## src/rtl/alu_cmd_sequencer_if.sv

```systemverilog
// Command and result handshakes of the ALU issue stage.
// slave is the sequencer side, master the producer/consumer side.
interface alu_cmd_sequencer_if #(
  parameter int DW = 8
);
  logic          cmd_valid;
  logic          cmd_ready;
  logic [DW-1:0] cmd_a;
  logic [DW-1:0] cmd_b;
  logic [3:0]    cmd_op;
  logic          res_valid;
  logic          res_ready;
  logic [DW-1:0] res_data;
  logic [3:0]    res_op;
  logic          res_err;

  modport slave (
    input  cmd_valid,
    input  cmd_a,
    input  cmd_b,
    input  cmd_op,
    input  res_ready,
    output cmd_ready,
    output res_valid,
    output res_data,
    output res_op,
    output res_err
  );

  modport master (
    output cmd_valid,
    output cmd_a,
    output cmd_b,
    output cmd_op,
    output res_ready,
    input  cmd_ready,
    input  res_valid,
    input  res_data,
    input  res_op,
    input  res_err
  );
endinterface

```

## src/rtl/alu_cmd_sequencer.sv

```systemverilog
// Issue stage for the 8-bit ALU: command FIFO, registered ALU
// operands, and a filtered valid/ready result register.
module alu_cmd_sequencer #(
  parameter int DEPTH = 4,
  parameter int DW    = 8
) (
  input  logic                   clk,
  input  logic                   rst_n,
  alu_cmd_sequencer_if.slave     bus,
  output logic [DW-1:0]          alu_in1,
  output logic [DW-1:0]          alu_in2,
  output logic [3:0]             alu_oper,
  input  logic [DW-1:0]          alu_y,
  output logic [$clog2(DEPTH):0] count
);

  localparam int AW = $clog2(DEPTH);
  localparam int CW = AW + 1;
  localparam logic [CW-1:0] FULL = CW'(DEPTH);

  typedef enum logic [1:0] {
    IDLE,
    EXEC,
    RESP
  } state_t;

  state_t state;
  state_t state_nx;

  logic [DW-1:0] mem_a  [DEPTH];
  logic [DW-1:0] mem_b  [DEPTH];
  logic [3:0]    mem_op [DEPTH];

  logic [AW-1:0] wptr;
  logic [AW-1:0] rptr;
  logic          push;
  logic          pop;
  logic          hs;
  logic          empty;
  logic          div_like;
  logic          err;

  assign bus.cmd_ready = (count < FULL);
  assign empty = (count == '0);
  assign push  = bus.cmd_valid & bus.cmd_ready;
  assign hs    = bus.res_valid & bus.res_ready;

  // Divide and modulo by zero have no defined ALU result.
  assign div_like = (alu_oper == 4'b0011)
                  | (alu_oper == 4'b0100);
  assign err = alu_oper[3]
             | (div_like & (alu_in2 == '0));

  always_comb begin
    state_nx = state;
    pop      = 1'b0;
    unique case (state)
      IDLE: begin
        if (!empty) begin
          pop      = 1'b1;
          state_nx = EXEC;
        end
      end
      EXEC: state_nx = RESP;
      RESP: begin
        if (hs) begin
          pop      = !empty;
          state_nx = empty ? IDLE : EXEC;
        end
      end
      default: state_nx = IDLE;
    endcase
  end

  always_ff @(posedge clk or negedge rst_n) begin
    if (!rst_n) state <= IDLE;
    else        state <= state_nx;
  end

  always_ff @(posedge clk) begin
    if (push) begin
      mem_a[wptr]  <= bus.cmd_a;
      mem_b[wptr]  <= bus.cmd_b;
      mem_op[wptr] <= bus.cmd_op;
    end
  end

  // Pointers wrap naturally since DEPTH is a power of two.
  always_ff @(posedge clk or negedge rst_n) begin
    if (!rst_n) begin
      wptr  <= '0;
      rptr  <= '0;
      count <= '0;
    end else begin
      if (push) wptr <= wptr + AW'(1);
      if (pop)  rptr <= rptr + AW'(1);
      unique case (1'b1)
        push & !pop: count <= count + CW'(1);
        pop & !push: count <= count - CW'(1);
        default: ;
      endcase
    end
  end

  always_ff @(posedge clk or negedge rst_n) begin
    if (!rst_n) begin
      alu_in1  <= '0;
      alu_in2  <= '0;
      alu_oper <= '0;
    end else if (pop) begin
      alu_in1  <= mem_a[rptr];
      alu_in2  <= mem_b[rptr];
      alu_oper <= mem_op[rptr];
    end
  end

  always_ff @(posedge clk or negedge rst_n) begin
    if (!rst_n) begin
      bus.res_valid <= 1'b0;
      bus.res_data  <= '0;
      bus.res_op    <= '0;
      bus.res_err   <= 1'b0;
    end else if (state == EXEC) begin
      bus.res_valid <= 1'b1;
      bus.res_data  <= err ? '0 : alu_y;
      bus.res_op    <= alu_oper;
      bus.res_err   <= err;
    end else if (hs) begin
      bus.res_valid <= 1'b0;
    end
  end

endmodule

```

## src/flat_wrapper.sv

```systemverilog
// flat-port wrapper written by rule: the top's interface ports become plain ports
module alu_cmd_sequencer_flat 
#(
  parameter int DEPTH = 4,
  parameter int DW    = 8
)
  (clk, rst_n, alu_in1, alu_in2, alu_oper, alu_y, count, bus_cmd_valid, bus_cmd_a, bus_cmd_b, bus_cmd_op, bus_res_ready, bus_cmd_ready, bus_res_valid, bus_res_data, bus_res_op, bus_res_err);
  alu_cmd_sequencer_if #(.DW(DW)) bus_i ();
  input  logic clk;
  input  logic rst_n;
  output logic [DW-1:0] alu_in1;
  output logic [DW-1:0] alu_in2;
  output logic [3:0] alu_oper;
  input  logic [DW-1:0] alu_y;
  output logic [$clog2(DEPTH):0] count;
  input wire logic [$bits(bus_i.cmd_valid)-1:0] bus_cmd_valid;
  input wire logic [$bits(bus_i.cmd_a)-1:0] bus_cmd_a;
  input wire logic [$bits(bus_i.cmd_b)-1:0] bus_cmd_b;
  input wire logic [$bits(bus_i.cmd_op)-1:0] bus_cmd_op;
  input wire logic [$bits(bus_i.res_ready)-1:0] bus_res_ready;
  output wire logic [$bits(bus_i.cmd_ready)-1:0] bus_cmd_ready;
  output wire logic [$bits(bus_i.res_valid)-1:0] bus_res_valid;
  output wire logic [$bits(bus_i.res_data)-1:0] bus_res_data;
  output wire logic [$bits(bus_i.res_op)-1:0] bus_res_op;
  output wire logic [$bits(bus_i.res_err)-1:0] bus_res_err;
  assign bus_i.cmd_valid = bus_cmd_valid;
  assign bus_i.cmd_a = bus_cmd_a;
  assign bus_i.cmd_b = bus_cmd_b;
  assign bus_i.cmd_op = bus_cmd_op;
  assign bus_i.res_ready = bus_res_ready;
  assign bus_cmd_ready = bus_i.cmd_ready;
  assign bus_res_valid = bus_i.res_valid;
  assign bus_res_data = bus_i.res_data;
  assign bus_res_op = bus_i.res_op;
  assign bus_res_err = bus_i.res_err;
  alu_cmd_sequencer #(.DEPTH(DEPTH), .DW(DW)) u_core (.clk(clk), .rst_n(rst_n), .bus(bus_i), .alu_in1(alu_in1), .alu_in2(alu_in2), .alu_oper(alu_oper), .alu_y(alu_y), .count(count));
endmodule
```

## config.mk

```make
export PLATFORM = ihp-sg13g2
export DESIGN_NAME = alu_cmd_sequencer_flat
export DESIGN_NICKNAME = d
export VERILOG_FILES = /design/src/rtl/alu_cmd_sequencer_if.sv /design/src/rtl/alu_cmd_sequencer.sv /design/src/flat_wrapper.sv
export SDC_FILE = /design/constraint.sdc
export NUM_CORES = 1
export LEC_CHECK = 0
export BUFFER_PORTS_ARGS = -buffer_cell sg13g2_buf_1
export CAP_MARGIN = 20
export CORE_ASPECT_RATIO = 1.75
export CORE_MARGIN = 25
export CORE_UTILIZATION = 30
export DETAILED_ROUTE_END_ITERATION = 8
export PLACE_DENSITY = 0.52
export REMOVE_ABC_BUFFERS = 1
export SLEW_MARGIN = 0
export SYNTH_ARGS = -nofsm -noshare
export SYNTH_HDL_FRONTEND = slang
export SYNTH_SLANG_ARGS = --single-unit
```

## constraint.sdc

```tcl
create_clock -name clk -period 1.1 [get_ports clk]
set_input_delay 0 -clock clk [delete_from_list [all_inputs] [get_ports clk]]
set_output_delay 0 -clock clk [all_outputs]
set_load 0.01 [all_outputs]
```

# --- Word-level counts from Yosys, hierarchy flattened ---
# Memories as Yosys holds them, arrays and structs flattened. A register that Yosys moved wholly into a read port is not among the register bits.
# Index checks and enable logic that the tools add are counted.
op_classes:
  n_eq_ne: 6
  n_addsub: 4
  bitwise: 7
  magnitude_cmp: 1
  n_mux: 13
  n_reduce_logical: 12
ops:
  columns: ["operator", "n"]
  rows:
  - ["zero test 8 bit", 1]
  - ["2-to-1 mux 8 bit", 1]
  - ["2-to-1 mux 1 bit", 7]
  - ["zero test 1 bit", 6]
  - ["case mux 2 bit (3 select lines)", 1]
  - ["case mux 3 bit (2 select lines)", 1]
  - ["AND 1 bit", 5]
  - ["adder 2 x 1 -> 2 bit (second input constant)", 2]
  - ["== test 4 x 2 -> 1 bit (second input constant)", 1]
  - ["== test 4 x 3 -> 1 bit (second input constant)", 1]
  - ["2-to-1 mux 2 bit", 2]
  - ["nonzero test 2 bit", 2]
  - ["adder 3 x 1 -> 3 bit (second input constant)", 1]
  - ["zero test 3 bit", 1]
  - ["less-than comparator 3 bit (second input constant)", 1]
  - ["subtractor 3 x 1 -> 3 bit (second input constant)", 1]
  - ["== test 2 x 1 -> 1 bit (second input constant)", 1]
  - ["== test 2 bit (second input constant)", 1]
  - ["zero test 2 bit", 1]
  - ["inequality test 2 x 1 -> 1 bit (second input constant)", 1]
  - ["inequality test 2 bit (second input constant)", 1]
  - ["OR 1 bit", 2]
  - ["case mux 1 bit (2 select lines)", 1]
  - ["AND reduction 2 bit", 1]
totals:
  in_bits: 32
  word_cells: 54
  ram_bits: 80
  ff_bits: 23
  memories: 3
  output_inout_bits: 38
mem_list:
  columns: ["memory", "words", "width", "rd", "rd_clocked_by_memory_dff", "write_ports", "line_no", "source"]
  rows:
  - ["u_core.mem_a", 4, 8, 1, 1, 1, "alu_cmd_sequencer.sv:30", "logic [DW-1:0] mem_a [DEPTH];"]
  - ["u_core.mem_b", 4, 8, 1, 1, 1, "alu_cmd_sequencer.sv:31", "logic [DW-1:0] mem_b [DEPTH];"]
  - ["u_core.mem_op", 4, 4, 1, 1, 1, "alu_cmd_sequencer.sv:32", "logic [3:0] mem_op [DEPTH];"]

# --- Logic depth before layout (Yosys ltp) ---
# Gate-level depths: netlist of the first run.
logic_depth:
  ltp_word: 7
  mapped_depth: 6
  depth_no_buf: 4

# --- Worst setup path after synthesis of the first run ---
# Ideal clock, no wire load.
synth_timing:
  path_kind: "register -> register"
  from: "register u_core.count[2]"
  to: "memory u_core.mem_a[0][0]"
  period_less_slack_ns: 0.994
  stages_incl_launch_ff: 7
  t_arrival_ns: 0.872
  setup_ns: 0.122
  path_buffers: 2
  t_required_ns: 0.978
  path_slack_ns: 0.106
  cell_sequence: "dfrbpq_1 nor2b_2 buf_8 nor2b_2 nor2b_2 buf_8 mux2_1"
synth_between:
  elab_chain_cells: 4
synth_lines:
  columns: ["element", "line_no", "source"]
  rows:
  - ["from (decl)", "alu_cmd_sequencer.sv:14", "output logic [$clog2(DEPTH):0] count"]
  - ["from (signal assigned)", "alu_cmd_sequencer.sv:98", "push & !pop: count <= count + CW'(1);"]
  - ["from (signal assigned)", "alu_cmd_sequencer.sv:99", "pop & !push: count <= count - CW'(1);"]
  - ["less-than comparator 3 bit", "alu_cmd_sequencer.sv:43", "assign bus.cmd_ready = (count < FULL);"]
  - ["AND 1 bit", "alu_cmd_sequencer.sv:45", "assign push = bus.cmd_valid & bus.cmd_ready;"]
  - ["2-to-1 mux 1 bit", "alu_cmd_sequencer.sv:81", "if (push) begin"]
  - ["2-to-1 mux 1 bit (not written as such)", "alu_cmd_sequencer.sv:82", "mem_a[wptr] <= bus.cmd_a;"]
  - ["to (decl)", "alu_cmd_sequencer.sv:30", null]
# Every way passes these cells.

# --- Final worst setup path of the first run ---
layout_timing:
  from: "register u_core.count[2]"
  to: "memory u_core.mem_b[0][3]"
layout_between:
  elab_chain_cells: 4
layout_lines:
  columns: ["element", "line_no", "source"]
  rows:
  - ["less-than comparator 3 bit", "alu_cmd_sequencer.sv:43", null]
  - ["AND 1 bit", "alu_cmd_sequencer.sv:45", null]
  - ["2-to-1 mux 1 bit", "alu_cmd_sequencer.sv:81", null]
  - ["2-to-1 mux 1 bit (not written as such)", "alu_cmd_sequencer.sv:83", "mem_b[wptr] <= bus.cmd_b;"]
  - ["to (decl)", "alu_cmd_sequencer.sv:31", null]
# Every way passes these cells.

==> results of run 1 <==
==> path summary, 6_finish.rpt <==
| path | endpoint | slack, ns | cells after the start |
|---|---|---|---|
| worst min-delay path | u_core.alu_in2[3] | 0.04 | 2 |
| worst max-delay path | u_core.mem_b[0][3] | 0.02 | 5 |
| worst max register to register | u_core.mem_b[0][3] | 0.02 | 5 |
| worst min register to register | u_core.bus.res_data[2] | 0.28 | 2 |
| min in group clk | u_core.bus.res_valid | 0.16 | 3 |
| max in group asynchronous | u_core.count[2] | 0.80 | 2 |
==> repair_timing <==
action,CTS,global route
pin swaps,0,3
setup buffers,0,3
setup endpoints to repair,1,14
gates resized for setup,1,5
hold endpoints to repair,92,0
hold buffers,30,0
==> registers in the layout, indices dropped and copies added, names as in the netlist <==
| register | flops |
|---|---|
| u_core.bus.res_data | 8 |
| u_core.alu_in2 | 8 |
| u_core.mem_a | 32 |
| u_core.bus.res_err | 1 |
| u_core.rptr | 2 |
| u_core.mem_b | 32 |
| u_core.bus.res_op | 4 |
| u_core.bus.res_valid | 1 |
| u_core.alu_oper | 4 |
| u_core.alu_in1 | 8 |
| u_core.count | 3 |
| u_core.state | 2 |
| u_core.wptr | 2 |
| u_core.mem_op | 16 |
==> synth_stat cells, drive strengths merged (2+ instances only) <==
library cell  instances  share of area [%]
a21oi                 2               0.19
nand3                 2               0.19
a221oi                2               0.30
mux2                104                 19
inv                  12               0.67
nor2                  5               0.41
nand2b                2               0.19
nand2                13                1.0
o21ai                14                1.3
mux4                 20                7.9
nor4                  3               0.34
and2                  3               0.30
xor2                  2               0.30
buf                  21                3.6
nor2b                 4               0.49
xnor2                 4               0.60
dfrbpq              123                 62
==> cell families after synthesis <==
kind of cell              Yosys count  synth area share (%)
other                               1               0.07479
muxes                             124                 27.30
buffers and inverters              33                 4.301
DFF                               123                 62.10
xor gates and xnor gates            6                0.8975
and+or+nand+nor                    35                 3.291
AOI/OAI and AO/OA                  20                 2.038
==> worst register-to-register path: stages, from the launching register on <==
cell	delay (ns)
dfrbpq_1	0.21
nor2b_2	0.12
nor2b_2	0.14
nor2b_2	0.17
buf_4	0.16
mux2_1	0.17
==> per-layer routing <==
metal   wire [um]  part of all wire, %  vias up
Metal1          -                    -     1792
Metal2      10210                   56     1532
Metal3       7713                   42       51
Metal4        257                  1.4        0
Metal5          0                    0        -
==> metrics by stage <==
| stage | util [%] | instances | cell area [um2] | hold slack [ns] | power [mW] |
|---|---|---|---|---|---|
| 2_1_floorplan | - | 400 | 9925 | 0.07382 | 12.95 |
| 3_3_place_gp | 34.49 | 512 | 10940 | 0.1710 | 14.46 |
| 3_5_place_dp | 34.49 | 512 | 10940 | 0.1719 | 14.58 |
| 4_1_cts | 40.89 | 596 | 12970 | 0.04231 | 20.74 |
| 5_1_grt | 41.04 | 599 | 13020 | 0.02744 | 21.50 |
| 6_report | 41.04 | 599 | 13020 | 0.03974 | 20.58 |
==> cell type report <==
cell class	count	area, um2
Multi-Input combinational cell	185	3279
Clock inverter	5	27.22
Clock buffer	49	1504
Sequential cell	123	6027
Fill cell	1866	18700
Tie cell	80	580.6
Inverter	12	65.32
Timing Repair Buffer	145	1535
==> report_power, final <==
part	internal (mW)	switching, mW
sequential	9.05	0.820
clock	4.32	1.71
combinational	2.92	1.76
total	16.3	4.29
==> run metrics, run 1 <==
DR DRC count 0; grt total ovfl 0; RSZ-0062 raised after global routing yes; Post-Syn Area 9703 um2; Chip Width 186.0 um; CP Max Fanout 6; Crit. Startpoint u_core.count[2]; total track usage 4.730%; register bit total from synthesis 123; most common cell after layout, fill and taps aside dfrbpq_1; final WL 18180 um; status finished, violations left; Nets 628; crit-path cells nor2b_2 -> nor2b_2 -> nor2b_2 -> buf_4 -> mux2_1; sequential-to-total area share from yosys stat 62.10%; LEAKAGE 1274 nW; Fin Setup TNS 0 ns; min Tclk post-route 1.077 ns; CTS Sinks 123; PwrDens 1581 nW/um2; required time of the critical path 1.35 ns; Core ar. 31720 um2; I/O pin total 70; Max VDD drop 25530 uV; Yosys warning count 1; global-route wire length before repair 27360 um; Mean Syn Cell Area 28.37 um2; total CTS buffers 49; worst reg2reg startpoint u_core.count[2]; Syn-to-layout area delta 34.16%; antenna-violating nets left 0; dominant synthesized flop cell dfrbpq_1; most used cell along the critical path nor2b_2; worst hold path type in -> async; Post-Place Setup Slack 0.009581 ns; busiest grt layer Metal2; Global Route Metal2 Usage 12.36%; fin crit share 97.95%; diode count 0; Slowest Stage Delay on Critical Path 0.21 ns; tap cells 0; most frequent cells in the layout dfrbpq_1 (122), mux2_1 (104), buf_1 (91); Die ar. 53540 um2; CP max-delay cell dfrbpq_1; post-DP HPWL 13570 um; vias 3375; Metal3 usage 7.081%; Worst setup EP type flip-flop; setup ws final 0.02253 ns; max-cap violation count 0; number of global-route vias before repair 3760; endpoints failing setup 0; Max transition margin 89.14%; clock-pin slew on the worst setup and hold paths 0.02 ns; CTS Buffer Depth 3; Slew Viols, Final 0; Worst EP arrival 1.33 ns; initial core utilization 30.59%; Routed WL per cell 30.35 um; failing checks fanout limit; first drt pass iteration count 4; Final Skew 0.01333 ns; CTS tree built; CP top delay family simple AND/OR/NAND/NOR gates; Yosys cell types 30; grt Metal4 use 0.02523%; clk root buf buf_8; drt initial violations 117; max-fanout violation count 1; Die Height 287.9 um; fraction of layout cells with a size suffix above 1 13.86%; initial antenna violation count 0; Highest Clock Rate 928.1 MHz; Clock Latency Late Sink 0.37 ns; H-tree depth 5; Critical path buffers and inverters 1; Final Hold Violating Endpoints 0; Startpoint Class flip-flop; num rows 62; Least-Margin Pin Slew 0.2724 ns; CP Class reg -> reg; largest net degree at the start of global routing 17; Gate Count Post-Synth 342; vias per std cell 5.634; RePlAce Congestion 0.5383; count of port buffers added during placement 69
No activity file was read; power rests on OpenSTA's default activity.
==> run 2, diff against run 1 <==
Settings changed: CELL_PAD_IN_SITES_DETAIL_PLACEMENT from default to 2, CELL_PAD_IN_SITES_GLOBAL_PLACEMENT from default to 2, PLACE_DENSITY 0.52 to 0.63, SKIP_CTS_REPAIR_TIMING from default to 1.
==> run 2 against run 1 <==
Effect of this change: final cell count grew 0.83%; clock power is essentially flat; cell area grew 1.3%; the flow still finishes with violations (fanout limit); highest routed layer unchanged.
==> run metrics, run 2 (synthesized netlist as in run 1, its figures left out) <==
num rows 62 (unchanged); number of global-route vias before repair 3812 (was 3760); CTS Sinks 123 (unchanged); Chip Width 186.0 um (unchanged); clk root buf buf_8 (unchanged); grt total ovfl 0 (unchanged); Slew Viols, Final 0 (unchanged); worst r2r dst u_core.mem_a[0][5] (was u_core.mem_b[0][3]); Worst setup EP type flip-flop (unchanged); min Tclk post-route 1.028 ns (was 1.077 ns); vias per std cell 5.641 (was 5.634); LEAKAGE 1260 nW (was 1274 nW); fin crit share 93.50% (was 97.95%); Crit. Startpoint u_core.count[2] (unchanged); max-fanout violation count 1 (unchanged); worst r2r path cells 6 (was 5); most used cell along the critical path nor2b_2 (unchanged); initial antenna violation count 0 (unchanged); Die ar. 53540 um2 (unchanged); Nets 633 (was 628); Final Total Pwr 20.78 mW (was 20.58 mW); Net Sw Frac 21.18% (was 20.87%); DR DRC count 0 (unchanged); setup ws final 0.07151 ns (was 0.02253 ns); Routed WL per cell 33.46 um (was 30.35 um); CTS Buffer Depth 3 (unchanged); CTS tree built (unchanged); global-route wire length before repair 29940 um (was 27360 um); total track usage 5.216% (was 4.730%); RePlAce Congestion 0.5457 (was 0.5383); cell internal pwr 16.38 mW (was 16.29 mW); Least-Margin Pin Slew 0.2867 ns (was 0.2724 ns); required time of the critical path 1.34 ns (was 1.35 ns); first drt pass iteration count 4 (unchanged); Reg power frac 47.7% (was 48.0%); CP max-delay cell dfrbpq_2 (was dfrbpq_1); initial core utilization 30.59% (unchanged); status finished, violations left (unchanged); most frequent cells in the layout dfrbpq_1 (121), mux2_1 (104), buf_1 (85) (was dfrbpq_1 (122), mux2_1 (104), buf_1 (91)); CP top delay family simple AND/OR/NAND/NOR gates (unchanged); drt initial violations 95 (was 117); fraction of layout cells with a size suffix above 1 15.23% (was 13.86%); worst hold path type in -> reg (was in -> async); count of port buffers added during placement 69 (unchanged); Register Area 6029 um2 (was 6027 um2); clock-pin slew on the worst setup and hold paths 0.03 ns (was 0.02 ns); largest net degree at the start of global routing 17 (unchanged); most common cell after layout, fill and taps aside dfrbpq_1 (unchanged); max-cap violation count 0 (unchanged); Final Hold Violating Endpoints 0 (unchanged); Worst EP arrival 1.27 ns (was 1.33 ns); Clock Power Share 29.1% (was 29.3%); worst reg2reg startpoint u_core.count[2] (unchanged); Worst Setup EP u_core.mem_a[0][5] (was u_core.mem_b[0][3]); Final Skew 0.008794 ns (was 0.01333 ns); Reg2Reg Setup Slack 0.07 ns (was 0.02 ns); Clock Latency Late Sink 0.37 ns (about the same); H-tree depth 5 (unchanged); total CTS buffers 49 (unchanged); Startpoint Class flip-flop (unchanged); I/O pin total 70 (unchanged); PwrDens 1577 nW/um2 (was 1581 nW/um2); Die Height 287.9 um (unchanged); area of the multi-input gates 3264 um2 (was 3279 um2); post-DP HPWL 14770 um (was 13570 um); Max VDD drop 18160 uV (was 25530 uV); antenna-violating nets left 0 (unchanged); Critical path buffers and inverters 2 (was 1); Slowest Stage Delay on Critical Path 0.19 ns (was 0.21 ns); Max transition margin 88.57% (was 89.14%); Core ar. 31720 um2 (unchanged); Post-Place Setup Slack -0.02732 ns (was 0.009581 ns); endpoints failing setup 0 (unchanged); failing checks fanout limit (unchanged); Highest Clock Rate 972.3 MHz (was 928.1 MHz); Filler cells 1942 (was 1866); final WL 20210 um (was 18180 um); vias 3407 (was 3375); CP Class reg -> reg (unchanged); Switch Pwr 4.402 mW (was 4.295 mW); Largest regs u_core.mem_a x32, u_core.mem_b x32, u_core.mem_op x16 (unchanged); diode count 0 (unchanged); CP Max Fanout 6 (unchanged); Stages on worst setup path 6 (was 5); Comb pwr share 23.2% (was 22.7%); crit-path cells nor2b_2 -> nor2b_2 -> nor2b_2 -> buf_8 -> buf_4 -> mux2_1 (was nor2b_2 -> nor2b_2 -> nor2b_2 -> buf_4 -> mux2_1); tap cells 0 (unchanged); Syn-to-layout area delta 35.86% (was 34.16%)
[run 2: power by group through the flow]
| stage | clock, mW | sequential [mW] | combinational [mW] |
|---|---|---|---|
| after global placement | 0 | 9.91 | 4.66 |
| after global routing | 6.37 | 10.1 | 5.29 |
| after floorplan | 0 | 9.96 | 3.00 |
| after detailed placement | 0 | 9.97 | 4.79 |
| final | 6.05 | 9.91 | 4.82 |
| after CTS | 6.11 | 9.94 | 4.83 |
[run 2: worst min-delay path by stage]
stage	slack, ns	to	cells past startpoint	from
after floorplan	0.07	u_core.bus.res_valid	1	bus_res_ready
after global placement	0.17	u_core.bus.res_valid	2	bus_res_ready
after detailed placement	0.18	u_core.bus.res_data[4]	3	alu_y[4]
after CTS	-0.21	u_core.bus.res_data[4]	3	alu_y[4]
after global routing	0.17	u_core.bus.res_data[4]	4	alu_y[4]
final	0.17	u_core.bus.res_valid	3	bus_res_ready
[run 2: stage by stage]
stage	instances	instance area, um2	hold slack, ns	util, %	TNS [ns]
2_1_floorplan	400	9925	0.07382	-	-24.59
3_3_place_gp	515	11070	0.1711	34.89	0
3_5_place_dp	515	11070	0.1803	34.89	-0.2247
4_1_cts	569	12600	-0.2099	39.72	-0.4605
5_1_grt	604	13180	0.1712	41.56	-0.002690
6_report	604	13180	0.1707	41.56	0
[run 2: area by class of cell]
| cell class | instances | share of cell area, % |
|---|---|---|
| clock buffer | 49 | 11.41 |
| multi-input combinational | 185 | 24.76 |
| sequential | 123 | 45.73 |
| clock inverter | 5 | 0.2064 |
| inverter | 12 | 0.4955 |
| timing repair buffer | 150 | 12.99 |
| tie | 80 | 4.404 |
[run 2: routing by layer]
layer | global-route usage [%] | vias to the layer above | wire, um
Metal2 | 13.61 | 1594 | 11820
Metal3 | 7.849 | 8 | 8362
Metal5 | 0 | - | 0
Metal1 | - | 1805 | -
Metal4 | 0 | 0 | 25
[run 2: worst reg2reg max path: stages (launching register included)]
cell and delay [ns]:
dfrbpq_2 0.19, nor2b_2 0.08, nor2b_2 0.14, nor2b_2 0.13, buf_8 0.10, buf_4 0.11
mux2_1 0.16
==> run 3, diff against run 2 <==
Settings changed: SETUP_SLACK_MARGIN from default to 0.3.
Clock period 1.1 ns to 1.05 ns, I/O delays scaled along.
==> run 3 against run 2 <==
Effect of this change: the run ends with hold timing, fanout limit, setup timing unresolved; maximum frequency down 4.1%; hold slack worse by 0.31 ns; global-route usage about the same; critical path type unchanged; setup slack worse by 0.094 ns; clock skew up 0.0013 ns; critical path depth unchanged; register-to-register slack worse by 0.09 ns; cell area up 8.3%.
==> run metrics, run 3 (synthesized netlist as in run 1, its figures left out) <==
Slowest Stage Delay on Critical Path 0.21 ns (was 0.19 ns); largest net degree at the start of global routing 17 (unchanged); Die ar. 53540 um2 (unchanged); clock-pin slew on the worst setup and hold paths 0.02 ns (was 0.03 ns); Slew Viols, Final 0 (unchanged); Final Skew 0.01008 ns (was 0.008794 ns); max-cap violation count 0 (unchanged); count of port buffers added during placement 69 (unchanged); busiest grt layer Metal2 (unchanged); diode count 0 (unchanged); most frequent cells in the layout dfrbpq_1 (105), mux2_1 (104), buf_1 (84) (was dfrbpq_1 (121), mux2_1 (104), buf_1 (85)); PwrDens 1618 nW/um2 (was 1577 nW/um2); crit-path cells buf_2 -> nor2_2 -> a221oi_1 -> buf_4 -> buf_16 -> mux2_1 (was nor2b_2 -> nor2b_2 -> nor2b_2 -> buf_8 -> buf_4 -> mux2_1); H-tree depth 5 (unchanged); endpoints failing setup 25 (was 0); worst hold path type in -> reg (unchanged); initial antenna violation count 0 (unchanged); fraction of layout cells with a size suffix above 1 23.66% (was 15.23%); Max VDD drop 8526 uV (was 18160 uV); Chip Width 186.0 um (unchanged); global-route wire length before repair 29990 um (was 29940 um); Metal3 usage 7.593% (was 7.849%); CP Class reg -> reg (unchanged); RSZ-0062 raised after global routing yes; Core ar. 31720 um2 (unchanged); CP top delay family buffers and inverters (was simple AND/OR/NAND/NOR gates); Syn-to-layout area delta 47.10% (was 35.86%); Startpoint Class flip-flop (unchanged); Worst setup EP type flip-flop (unchanged); min Tclk post-route 1.073 ns (was 1.028 ns); num rows 62 (unchanged); most common cell after layout, fill and taps aside dfrbpq_1 (unchanged); clk root buf buf_8 (unchanged); antenna-violating nets left 0 (unchanged); Filler cells 1875 (was 1942); CTS tree built (unchanged); RePlAce Congestion 0.5459 (was 0.5457); CP Max Fanout 8 (was 6); Largest regs u_core.mem_a x32, u_core.mem_b x32, u_core.mem_op x16 (unchanged); drt initial violations 128 (was 95); Clock Latency Late Sink 0.37 ns (about the same); worst reg2reg startpoint u_core.count[2] (unchanged); Critical path buffers and inverters 3 (was 2); Die Height 287.9 um (unchanged); post-DP HPWL 14790 um (was 14770 um); failing checks hold timing, fanout limit, setup timing (was fanout limit); vias 3562 (was 3407); required time of the critical path 1.29 ns (was 1.34 ns); Reg2Reg Setup Slack -0.02 ns (was 0.07 ns); CTS Sinks 123 (unchanged); final core utilization 45.00% (was 41.56%); grt total ovfl 0 (unchanged); total CTS buffers 49 (unchanged); Final Hold Violating Endpoints 1 (was 0); I/O pin total 70 (unchanged); setup ws final -0.02259 ns (was 0.07151 ns); final WL 21350 um (was 20210 um); Worst EP arrival 1.31 ns (was 1.27 ns); total track usage 5.203% (was 5.216%); WHS Endpoint u_core.bus.res_data[5] (was u_core.bus.res_valid); CTS Buffer Depth 3 (unchanged); initial core utilization 30.59% (unchanged); vias per std cell 5.618 (was 5.641); hold path startpoint alu_y[5] (was bus_res_ready); final hold slack -0.1349 ns (was 0.1707 ns); tap cells 0 (unchanged); first drt pass iteration count 4 (unchanged); Routed WL per cell 33.67 um (was 33.46 um); DR DRC count 0 (unchanged); status finished, violations left (unchanged); Least-Margin Pin Slew 0.2009 ns (was 0.2867 ns); grt Metal4 use 0% (unchanged); LEAKAGE 1220 nW (was 1260 nW); Highest Clock Rate 932.3 MHz (was 972.3 MHz); Max transition margin 91.99% (was 88.57%); number of global-route vias before repair 3859 (was 3812); Worst Hold Depth 3 (unchanged); Global Route Metal2 Usage 13.88% (was 13.61%); fin crit share 102.2% (was 93.50%); Fin Setup TNS -0.1981 ns (was 0 ns); worst r2r dst u_core.alu_in1[4] (was u_core.mem_a[0][5]); CP max-delay cell dfrbpq_2 (unchanged); max-fanout violation count 1 (unchanged); Nets 663 (was 633); worst r2r path cells 6 (unchanged)
## run 3: worst register-to-register path, delay by kind of cell, from the launching register on
kind                   cells  stage delay [ns]
buffers and inverters      3             0.40
DFF                        1             0.21
muxes                      1             0.16
AOI/OAI and AO/OA          1             0.15
and+or+nand+nor            1             0.04
## run 3: where the power goes
group | switching (mW) | internal [mW]
logic | 2.15 | 4.09
clock network | 1.85 | 4.52
registers | 0.941 | 9.54
## run 3: worst max path at each step
stage,depth (start not counted),slack (ns),from,end
detailed placement,5,-0.12,u_core.alu_in2[4],u_core.bus.res_data[5]
global placement,5,-0.11,u_core.alu_in2[4],u_core.bus.res_data[6]
finish,6,-0.02,u_core.count[2],u_core.alu_in1[4]
floorplan,4,-0.90,u_core.count[0],u_core.rptr[1]
CTS,5,-0.15,u_core.alu_in2[4],u_core.bus.res_data[5]
global route,7,-0.10,u_core.count[2],u_core.mem_b[1][2]
## run 3: per-layer routing
layer | up-vias | routed length, um | share of wire [%]
Metal2 | 1680 | 12870 | 60
Metal1 | 1862 | - | -
Metal3 | 20 | 8420 | 39
Metal5 | - | 0 | 0
Metal4 | 0 | 54 | 0.25
## run 3: area by class of cell
class	instances	area, um2	share of cell area, %
Tie cell	80	580.6	4.068
Timing Repair Buffer	180	2720	19.05
Multi-Input combinational cell	185	3304	23.15
Clock buffer	49	1504	10.54
Clock inverter	5	27.22	0.1907
Sequential cell	123	6058	42.44
Inverter	12	79.83	0.5593
## run 3: per-stage QoR
step | std cells | cell area, um2 | total power [mW] | worst slack, ns
after global placement | 520 | 11210 | 15.29 | -0.1052
final | 634 | 14270 | 23.10 | -0.02259
after CTS | 574 | 12750 | 21.93 | -0.1459
after floorplan | 400 | 9925 | 13.57 | -0.9006
after detailed placement | 520 | 11210 | 15.50 | -0.1247
after global routing | 634 | 14270 | 24.09 | -0.1038
